==> config.mk <==
export PLATFORM = asap7
export DESIGN_NAME = dsp_mac_arbiter_flat
export DESIGN_NICKNAME = d
export VERILOG_FILES = /design/src/rtl/dsp_mac_arb_pkg.sv /design/src/rtl/dsp_mac_arbiter_if.sv /design/src/rtl/dsp_mac_arbiter_rr_arbiter.sv /design/src/rtl/dsp_mac_arbiter.sv /design/src/flat_wrapper.sv
export SDC_FILE = /design/constraint.sdc
export NUM_CORES = 1
export LEC_CHECK = 0
export BUFFER_PORTS_ARGS = -buffer_cell BUFx4_ASAP7_75t_R
export CAP_MARGIN = 20
export CORE_MARGIN = 1
export CORE_UTILIZATION = 45
export CORNER = WC
export DETAILED_ROUTE_END_ITERATION = 16
export PLACE_DENSITY_LB_ADDON = 0.05
export SYNTH_ARGS = -nofsm -noshare
export SYNTH_HDL_FRONTEND = slang
export SYNTH_SLANG_ARGS = --single-unit
==> constraint.sdc <==
# times in ps, capacitances in fF
create_clock -name clk -period 1140 [get_ports clk]
set_input_delay 114 -clock clk [delete_from_list [all_inputs] [get_ports clk]]
set_output_delay 114 -clock clk [all_outputs]
set_load 3 [all_outputs]
==> src/rtl/dsp_mac_arb_pkg.sv <==
// Shared definitions for dsp_mac_arbiter: default widths, tag width helper
// and the issue-stage record.
package dsp_mac_arb_pkg;

    localparam int unsigned DATA_W  = 8;
    localparam int unsigned NUM_REQ = 4;

    // Tag width for n requesters; never narrower than one bit.
    function automatic int unsigned calc_id_w(input int unsigned n);
        return (n < 2) ? 1 : $clog2(n);
    endfunction

    localparam int unsigned ID_W  = calc_id_w(NUM_REQ);
    localparam int unsigned RES_W = 2 * DATA_W;

    // Operands and requester tag captured in the issue stage.
    typedef struct packed {
        logic [DATA_W-1:0] a;
        logic [DATA_W-1:0] b;
        logic [DATA_W-1:0] c;
        logic [ID_W-1:0]   id;
    } issue_t;

endpackage

==> src/rtl/dsp_mac_arbiter_if.sv <==
// Request/result bus between the requesters and dsp_mac_arbiter.
//   req_valid/req_ready : per-requester handshake (ready is one-hot or zero)
//   req_a/b/c           : packed operands, requester i at [i*DATA_W +: DATA_W]
//   out_valid/out_ready : result handshake
//   out_result, out_id  : a*b+c and the tag of the issuing requester
//   busy                : any operation in flight
// master = requester/downstream side, slave = the arbiter.
interface dsp_mac_arbiter_if;
    import dsp_mac_arb_pkg::*;

    logic [NUM_REQ-1:0]        req_valid;
    logic [NUM_REQ-1:0]        req_ready;
    logic [NUM_REQ*DATA_W-1:0] req_a;
    logic [NUM_REQ*DATA_W-1:0] req_b;
    logic [NUM_REQ*DATA_W-1:0] req_c;
    logic                      out_valid;
    logic                      out_ready;
    logic [RES_W-1:0]          out_result;
    logic [ID_W-1:0]           out_id;
    logic                      busy;

    modport master (
        output req_valid, req_a, req_b, req_c, out_ready,
        input  req_ready, out_valid, out_result, out_id, busy
    );

    modport slave (
        input  req_valid, req_a, req_b, req_c, out_ready,
        output req_ready, out_valid, out_result, out_id, busy
    );

endinterface

==> src/rtl/dsp_mac_arbiter_rr_arbiter.sv <==
// rr_arbiter: picks one requester per cycle for the shared MAC.
//   clk, reset : clock and synchronous active-high reset (round-robin build only)
//   req        : request vector
//   en         : arbitration allowed this cycle
//   gnt_c      : one-hot grant (combinational)
//   gnt_idx_c  : encoded grant index (combinational)
// Build option DSP_MAC_ARB_FIXED_PRIO_EN: lowest index wins, no pointer.
module rr_arbiter
    import dsp_mac_arb_pkg::*;
(
`ifndef DSP_MAC_ARB_FIXED_PRIO_EN
    input  logic               clk,
    input  logic               reset,
`endif
    input  logic [NUM_REQ-1:0] req,
    input  logic               en,
    output logic [NUM_REQ-1:0] gnt_c,
    output logic [ID_W-1:0]    gnt_idx_c
);

`ifdef DSP_MAC_ARB_FIXED_PRIO_EN

    // Scan downward so the lowest requesting index is the last writer.
    always_comb begin
        gnt_c     = '0;
        gnt_idx_c = '0;
        for (int k = int'(NUM_REQ) - 1; k >= 0; k--) begin
            if (en && req[k]) begin
                gnt_c     = '0;
                gnt_c[k]  = 1'b1;
                gnt_idx_c = ID_W'(k);
            end
        end
    end

`else

    logic [ID_W-1:0] ptr;
    logic [ID_W:0]   sum;
    logic [ID_W-1:0] idx;
    logic            found;

    // First requester at or after ptr, wrapping modulo NUM_REQ.
    always_comb begin
        gnt_c     = '0;
        gnt_idx_c = '0;
        found     = 1'b0;
        sum       = '0;
        idx       = '0;
        if (en) begin
            for (int k = 0; k < int'(NUM_REQ); k++) begin
                sum = {1'b0, ptr} + (ID_W+1)'(k);
                if (sum >= (ID_W+1)'(NUM_REQ)) begin
                    sum = sum - (ID_W+1)'(NUM_REQ);
                end
                idx = sum[ID_W-1:0];
                if (!found && req[idx]) begin
                    found       = 1'b1;
                    gnt_c[idx]  = 1'b1;
                    gnt_idx_c   = idx;
                end
            end
        end
    end

    // Pointer moves just past the winner; idle cycles leave it alone.
    always_ff @(posedge clk) begin
        if (reset) begin
            ptr <= '0;
        end else if (|gnt_c) begin
            if (gnt_idx_c == ID_W'(NUM_REQ - 1)) begin
                ptr <= '0;
            end else begin
                ptr <= gnt_idx_c + ID_W'(1);
            end
        end
    end

`endif

endmodule

==> src/rtl/dsp_mac_arbiter.sv <==
// dsp_mac_arbiter: shares one registered multiply-add (a*b + c) among
// NUM_REQ requesters. Issue stage S1 holds the granted operands, compute
// stage S2 is the output register.
//   clk   : clock
//   reset : synchronous active-high reset, discards in-flight work
//   bus   : dsp_mac_arbiter_if.slave (requests, result, busy)
// Build option DSP_MAC_ARB_FIXED_PRIO_EN selects fixed priority arbitration.
module dsp_mac_arbiter
    import dsp_mac_arb_pkg::*;
(
    input  logic             clk,
    input  logic             reset,
    dsp_mac_arbiter_if.slave bus
);

    issue_t            s1_q;
    issue_t            s1_d;
    logic              s1_valid;
    logic              out_valid_q;
    logic [RES_W-1:0]  out_result_q;
    logic [ID_W-1:0]   out_id_q;

    logic              s2_load;
    logic              s1_accept;
    logic              arb_en;
    logic [NUM_REQ-1:0] gnt;
    logic [ID_W-1:0]   gnt_idx;
    logic [RES_W-1:0]  mac;

    logic [DATA_W-1:0] a_arr [NUM_REQ];
    logic [DATA_W-1:0] b_arr [NUM_REQ];
    logic [DATA_W-1:0] c_arr [NUM_REQ];

    // Unpack the flat operand buses so the grant index can select directly.
    for (genvar g = 0; g < int'(NUM_REQ); g++) begin : g_unpack
        assign a_arr[g] = bus.req_a[g*DATA_W +: DATA_W];
        assign b_arr[g] = bus.req_b[g*DATA_W +: DATA_W];
        assign c_arr[g] = bus.req_c[g*DATA_W +: DATA_W];
    end

    // S2 takes new data when empty or draining; S1 refills behind it.
    assign s2_load   = !out_valid_q || bus.out_ready;
    assign s1_accept = !s1_valid || s2_load;
    assign arb_en    = s1_accept && !reset;

    rr_arbiter u_arb (
`ifndef DSP_MAC_ARB_FIXED_PRIO_EN
        .clk       (clk),
        .reset     (reset),
`endif
        .req       (bus.req_valid),
        .en        (arb_en),
        .gnt_c     (gnt),
        .gnt_idx_c (gnt_idx)
    );

    always_comb begin
        s1_d.a  = a_arr[gnt_idx];
        s1_d.b  = b_arr[gnt_idx];
        s1_d.c  = c_arr[gnt_idx];
        s1_d.id = gnt_idx;
    end

    // Unsigned MAC; c is zero-extended and the sum cannot overflow RES_W.
    assign mac = RES_W'(s1_q.a) * RES_W'(s1_q.b) + RES_W'(s1_q.c);

    // Pipeline registers.
    always_ff @(posedge clk) begin
        if (reset) begin
            s1_valid     <= 1'b0;
            s1_q         <= '0;
            out_valid_q  <= 1'b0;
            out_result_q <= '0;
            out_id_q     <= '0;
        end else begin
            if (s2_load) begin
                out_valid_q <= s1_valid;
                if (s1_valid) begin
                    out_result_q <= mac;
                    out_id_q     <= s1_q.id;
                end
            end
            if (s1_accept) begin
                s1_valid <= |gnt;
                if (|gnt) begin
                    s1_q <= s1_d;
                end
            end
        end
    end

    assign bus.req_ready  = gnt;
    assign bus.out_valid  = out_valid_q;
    assign bus.out_result = out_result_q;
    assign bus.out_id     = out_id_q;
    assign bus.busy       = s1_valid | out_valid_q;

endmodule

==> src/flat_wrapper.sv <==
// flat-port wrapper written by rule: the top's interface ports become plain ports
module dsp_mac_arbiter_flat import dsp_mac_arb_pkg::*;
  (clk, reset, bus_req_valid, bus_req_a, bus_req_b, bus_req_c, bus_out_ready, bus_req_ready, bus_out_valid, bus_out_result, bus_out_id, bus_busy);
  dsp_mac_arbiter_if bus_i ();
  input  logic clk;
  input  logic reset;
  input wire logic [$bits(bus_i.req_valid)-1:0] bus_req_valid;
  input wire logic [$bits(bus_i.req_a)-1:0] bus_req_a;
  input wire logic [$bits(bus_i.req_b)-1:0] bus_req_b;
  input wire logic [$bits(bus_i.req_c)-1:0] bus_req_c;
  input wire logic [$bits(bus_i.out_ready)-1:0] bus_out_ready;
  output wire logic [$bits(bus_i.req_ready)-1:0] bus_req_ready;
  output wire logic [$bits(bus_i.out_valid)-1:0] bus_out_valid;
  output wire logic [$bits(bus_i.out_result)-1:0] bus_out_result;
  output wire logic [$bits(bus_i.out_id)-1:0] bus_out_id;
  output wire logic [$bits(bus_i.busy)-1:0] bus_busy;
  assign bus_i.req_valid = bus_req_valid;
  assign bus_i.req_a = bus_req_a;
  assign bus_i.req_b = bus_req_b;
  assign bus_i.req_c = bus_req_c;
  assign bus_i.out_ready = bus_out_ready;
  assign bus_req_ready = bus_i.req_ready;
  assign bus_out_valid = bus_i.out_valid;
  assign bus_out_result = bus_i.out_result;
  assign bus_out_id = bus_i.out_id;
  assign bus_busy = bus_i.busy;
  dsp_mac_arbiter u_core (.clk(clk), .reset(reset), .bus(bus_i));
endmodule
==> flow_metrics.env, run 1 <==
export IMPL_synth_area_um2=79.30
export IMPL_fin_setup_tns_ps=0
export IMPL_synthesis_nets=812
export IMPL_dp_cells=824
export IMPL_layout_worst_path_cycle_share_pct=91.81
export IMPL_cts_tree="done"
export IMPL_antenna_violating_nets_post_route=0
export IMPL_drc_errors_left=0
export IMPL_max_slew_margin_pct=24.22
export IMPL_insertedDiodeCount=0
export IMPL_vdd_drop_max_mv=0.6242
export IMPL_global_routing_usage_on_m2_pct=19.24
export IMPL_clockRootBuffer="BUFx4"
export IMPL_layout_cell_area_non_filler_um2=88.63
export IMPL_min_delay_path_class="in2reg"
export IMPL_period_needed_ps=1047
export IMPL_place_detailed_hpwl_mm=1.295
export IMPL_holdBufCountCts=0
export IMPL_dieWidth_um=15.27
export IMPL_cts_resized_gates=0
export IMPL_dr_total_vias=5495
export IMPL_gp_congestion=0.5794
export IMPL_critical_path_class="reg2reg"
export IMPL_die_height_um=15.27
export IMPL_asyncSetResetFlopFracSynth_pct=0
export IMPL_design_die_area_um2=233.3
export IMPL_core_area_um2=171.5
export IMPL_timing_clock_skew_ps=5.678
export IMPL_cts_htree_levels=2
export IMPL_placed_area_um2=87.87
export IMPL_maximum_capacitance_violations=0
export IMPL_mostFrequentLayoutCell="BUFx4"
export IMPL_first_global_vias=5303
export IMPL_layout_cells_non_filler=832
export IMPL_cp_data_arrival_time_ps=1110
export IMPL_io_buffers=126
export IMPL_drt_total_wl_mm=1.529
export IMPL_yosysWarningCount=1
export IMPL_drtPass1Iterations=3
export IMPL_fp_row_count=48
export IMPL_track_usage_pct=8.273
export IMPL_powerDensity_nw_per_um2=2234
export IMPL_ys_types=39
export IMPL_synth_ff_type="DFFHQNx1"
export IMPL_report_final_slew_viol_count=0
export IMPL_grt_remaining_overflow=0
export IMPL_grt_pass1_wl_mm=2.562
export IMPL_fraction_of_final_layout_cells_sized_beyond_drive_strength_1_pct=49.46
export IMPL_layout_common_cells="BUFx4, INVx1, NOR2x1, DFFHQNx1, AO21x1"
export IMPL_critPathMaxFanout=11
export IMPL_clock_tree_buffer_depth=2
export IMPL_grt_setup_unrepaired="false"
export IMPL_outcome="completed"
export IMPL_worst_slew_pin_slew_ps=242.5
export IMPL_final_setup_viol_count=0
export IMPL_fillCellCount=937
export IMPL_insertion_delay_ps=85
export IMPL_ff2ff_setup_slack_ps=93
export IMPL_floorplan_io_pins=127
export IMPL_final_core_utilization_pct=51.69
export IMPL_clock_sink_count=48
export IMPL_grt_start_max_net_pins=45
export IMPL_yosysSeqAreaShare_pct=17.65
export IMPL_tritoncts_num_buffers=5
export IMPL_global_route_usage_m4_pct=4.827
export IMPL_start_util_pct=46.25
export IMPL_syn_area_per_cell_um2=0.1184
export IMPL_syn2layout_area_growth_pct=11.77
export IMPL_power_total_mw=0.1980
export IMPL_cp_end_kind="register"
export IMPL_netlist_instances=670
export IMPL_power_leakage_nw=1133
export IMPL_wire_per_inst_um=1.838
export IMPL_fmaxAchievable_ghz=0.9554
export IMPL_drt_initial_drc_count=137
export IMPL_clkTransAtPathRegs_ps=43
export IMPL_layout_nets=877
export IMPL_cts_setup_buffers=0
export IMPL_hold_viol=0
export IMPL_synth_seq_cells=48
export IMPL_critical_path_required_ps=1203
export IMPL_vias_per_cell=6.605
export IMPL_grt_busiest_layer="M2"
export IMPL_start_kind="register"
export IMPL_gr_m3_demand_resource_pct=14.81
-- cell type report --
| cell class | instances | area, um^2 | share of cell area [%] |
|---|---|---|---|
| clock buffer | 7 | 0.6561 | 0.7403 |
| clock inverter | 1 | 0.1021 | 0.1152 |
| inverter | 87 | 3.864 | 4.359 |
| multi-input combinational | 453 | 53.32 | 60.16 |
| sequential | 48 | 14.00 | 15.79 |
| tap | 96 | 2.799 | 3.158 |
| timing repair buffer | 140 | 13.89 | 15.68 |
-- worst paths after layout --
path	start	endpoint	depth (start not counted)
worst max-delay path	u_core.s1_q[10]	u_core.bus.out_result[14]	17
worst min-delay path	reset	u_core.s1_valid	2
worst max register to register	u_core.s1_q[10]	u_core.bus.out_result[14]	17
worst min register to register	u_core.bus.out_result[15]	u_core.bus.out_result[15]	1
-- per-layer routing --
metal	part of all wire [%]	vias to the layer above	wire length [um]
M1	-	2233	-
M2	41	2964	631
M3	44	265	671
M4	13	33	192
M5	2.2	0	34
M6	0	0	0
M7	0	-	0
-- stage by stage --
stage	hold WS, ps	setup slack (ps)
3_5_place_dp	89.64	89.97
4_1_cts	63.26	83.25
6_report	65.76	93.34
3_3_place_gp	89.98	108.4
5_1_grt	62.78	45.66
2_1_floorplan	85.68	134.8
-- flip-flops by register name (all words and copies together), names as in the netlist --
register               flops
u_core.u_arb.ptr           2
u_core.s1_valid            1
u_core.s1_q               26
u_core.bus.out_id          2
u_core.bus.out_valid       1
u_core.bus.out_result     16
-- critical path, stage by stage (launching register included) --
cell and delay, ps:
DFFHQNx1 136, OR2x2 61, FAx1 82, INVx1 28, FAx1 113, INVx1 58, XNOR2x2 67, XNOR2x2 47
FAx1 37, INVx1 30, FAx1 41, MAJx2 56, OA211x2 53, OR4x1 62, AO21x1 40, AO32x1 50
XNOR2x2 43, AOI21x1 17
-- where the power goes --
group,internal [mW],switching [mW],total (mW)
Clock,0.00802,0.0131,0.0211
Sequential,0.0490,0.0100,0.0592
Combinational,0.0633,0.0534,0.118
-- synthesized netlist by cell type, drive strengths merged (4+ instances only) --
cell type / count / area share, %
FA: 39 / 10
OA21: 16 / 2.1
NOR2: 57 / 6.3
OR4: 5 / 0.64
DFFHQN: 48 / 18
OA211: 42 / 6.2
AND3: 9 / 0.99
AND2: 38 / 4.3
XNOR2: 31 / 6.3
OR2: 33 / 3.7
INV: 87 / 4.9
AOI21: 4 / 0.59
BUF: 82 / 10
MAJ: 14 / 2.3
AO222: 23 / 5.1
NAND2: 40 / 4.4
XOR2: 13 / 2.6
OR3: 19 / 2.1
AO21: 47 / 5.2
-- kinds of logic (layout without fill, tap and decap cells) --
| logic type | after synthesis | in the layout | share of synthesized area, % |
|---|---|---|---|
| AND/OR/NAND/NOR | 206 | 206 | 23.33 |
| buffers and inverters | 169 | 235 | 15.11 |
| AO/OA/AOI/OAI | 150 | 150 | 22.65 |
| adder cells (fa/ha/maj) | 53 | 53 | 12.36 |
| flip-flops | 48 | 48 | 17.65 |
| XOR/XNOR | 44 | 44 | 8.899 |
Note: power is estimated with default switching activity, not from simulation.
==> run 2, diff against run 1 <==
==> constraint.sdc (replaced) <==
# times in ps, capacitances in fF
create_clock -name clk -period 1360 [get_ports clk]
set_input_delay 136 -clock clk [delete_from_list [all_inputs] [get_ports clk]]
set_output_delay 136 -clock clk [all_outputs]
set_load 3 [all_outputs]
==> run 2 against run 1 <==
Sequential power shrank 12%. Wire length shrank 0.59%. Register-to-register slack better by 210 ps. Worst setup slack gained 210 ps. First-iteration DRC count decreased by 15%. Clock power is 3% lower.
==> flow_metrics.env, run 2 (synthesized netlist as in run 1, its figures left out) <==
export IMPL_min_delay_path_class="in2reg"
export IMPL_power_total_mw=0.1672
export IMPL_layout_nets=866
export IMPL_holdCritStartpoint="reset"
export IMPL_m4RoutedLength_um=196
export IMPL_critPathMaxFanout=14
export IMPL_cts_htree_levels=2
export IMPL_cts_setup_buffers=0
export IMPL_rr_startpoint="u_core.s1_q[11]"
export IMPL_hold_viol=0
export IMPL_grt_remaining_overflow=0
export IMPL_core_area_um2=171.5
export IMPL_antenna_violating_nets_post_route=0
export IMPL_cts_resized_gates=0
export IMPL_maximum_capacitance_violations=0
export IMPL_highest_signal_layer="M5"
export IMPL_detailedPlace_worstSlack_ps=297.0
export IMPL_worst_path_most_repeated_cell="FAx1"
export IMPL_setup_slack_ps=300.0
export IMPL_drt_initial_drc_count=117
export IMPL_registers_top_by_ff_count="u_core.s1_q"
export IMPL_outcome="completed"
export IMPL_clockRootBuffer="BUFx4"
export IMPL_mostFrequentLayoutCell="BUFx4"
export IMPL_gp_congestion=0.5603
export IMPL_critical_path_required_ps=1423
export IMPL_timing_clock_skew_ps=6.557
export IMPL_wire_per_inst_um=1.851
export IMPL_die_height_um=15.27
export IMPL_critical_path_buf_inv_count=3
export IMPL_worst_slew_pin_slew_ps=274.3
export IMPL_fillCellCount=971
export IMPL_cp_data_arrival_time_ps=1123
export IMPL_critical_path_startpoint="u_core.s1_q[11]"
export IMPL_fin_setup_tns_ps=0
export IMPL_powerDensity_nw_per_um2=1900
export IMPL_max_slew_margin_pct=14.28
export IMPL_holdBufCountCts=0
export IMPL_place_detailed_hpwl_mm=1.288
export IMPL_fp_row_count=48
export IMPL_critPathTopFamily="adder cells"
export IMPL_multiInputGateArea_um2=53.32
export IMPL_layout_worst_path_cycle_share_pct=77.94
export IMPL_tritoncts_num_buffers=5
export IMPL_grt_pass1_wl_mm=2.535
export IMPL_worst_path_max_delay_cell="DFFHQNx1"
export IMPL_vias_per_cell=6.533
export IMPL_critical_path_class="reg2reg"
export IMPL_fmaxAchievable_ghz=0.9434
export IMPL_io_buffers=126
export IMPL_design_die_area_um2=233.3
export IMPL_clock_sink_count=48
export IMPL_drtPass1Iterations=4
export IMPL_wirelength_m2_um=620
export IMPL_cp_end_kind="register"
export IMPL_syn2layout_area_growth_pct=10.98
export IMPL_vdd_drop_max_mv=0.5444
export IMPL_fraction_of_final_layout_cells_sized_beyond_drive_strength_1_pct=48.69
export IMPL_grt_setup_unrepaired="false"
export IMPL_critical_path_max_stage_delay_ps=153
export IMPL_ff_latch_area_um2=14.00
export IMPL_period_needed_ps=1060
export IMPL_first_global_vias=5395
export IMPL_start_kind="register"
export IMPL_largest_reg_flops=26
export IMPL_drt_total_wl_mm=1.520
export IMPL_start_util_pct=46.25
export IMPL_dieWidth_um=15.27
export IMPL_clock_tree_buffer_depth=2
export IMPL_clkTransAtPathRegs_ps=45
export IMPL_floorplan_io_pins=127
export IMPL_cts_tree="done"
export IMPL_insertedDiodeCount=0
export IMPL_grt_start_max_net_pins=45
export IMPL_dr_total_vias=5364
export IMPL_final_setup_viol_count=0
export IMPL_track_usage_pct=8.208
export IMPL_layout_common_cells="BUFx4, INVx1, NOR2x1, DFFHQNx1, AO21x1"
export IMPL_power_leakage_nw=1126
export IMPL_m3RoutedLength_um=673
export IMPL_insertion_delay_ps=86
export IMPL_worstPathCellList="OR2x2 > FAx1 > INVx1 > FAx1 > INVx1 > XNOR2x2 > XNOR2x2 > FAx1 > INVx1 > FAx1 > MAJx2 > OA211x2 > OR4x1 > AO21x1 > AO32x1 > XNOR2x2 > AOI21x1"
export IMPL_report_final_slew_viol_count=0
export IMPL_drc_errors_left=0
run 2: cell types whose count changed in the layout (fill, tap and decap cells not counted), sizes merged:
cell  delta
BUF     -11
run 2: per-layer routing:
layer,GRT usage [%],up-vias
M1,-,2215
M2,18.54,2854
M3,15.08,267
M4,5.015,28
M5,1.716,0
M6,0,0
M7,0,-
run 2: path summary, 6_finish.rpt:
check / slack [ps] / cells past startpoint / endpoint
worst max-delay path: 300 / 17 / u_core.bus.out_result[14]
worst min-delay path: 84 / 2 / u_core.s1_valid
worst max register to register: 300 / 17 / u_core.bus.out_result[14]
worst min register to register: 89 / 1 / u_core.bus.out_result[15]
run 2: final cells by class:
class	instances	area share, %
inverters	87	4.390
flip-flops and latches	48	15.90
repair buffers	129	14.86
clock inverters	1	0.1325
well taps	96	3.181
multi-input cells	453	60.59
clock buffers	7	0.9443
run 2: worst reg2reg max path: cells and delay by family (launching register included):
family          cells  stage delay (ps)
xor+xnor            3              157
simple gates        2              128
flops               1              153
fa+ha+maj           5              324
compound gates      4              162
buf+inv             3              115
run 2: where the power goes:
part / internal [mW] / switching, mW / leakage, nW / total (mW)
Sequential: 0.0411 / 0.0108 / 132 / 0.0520
Combinational: 0.0519 / 0.0418 / 977 / 0.0947
Clock: 0.00913 / 0.0114 / 16.5 / 0.0205
run 2: metrics by stage:
step / area [um^2] / instances / hold WS [ps] / util, %
global route: 88.00 / 821 / 79.59 / 51.33
global placement: 87.06 / 813 / 89.98 / 50.77
detailed placement: 87.06 / 813 / 89.64 / 50.77
floorplan: 79.30 / 670 / 85.68 / -
CTS: 88.00 / 821 / 83.43 / 51.33
finish: 88.00 / 821 / 83.97 / 51.33
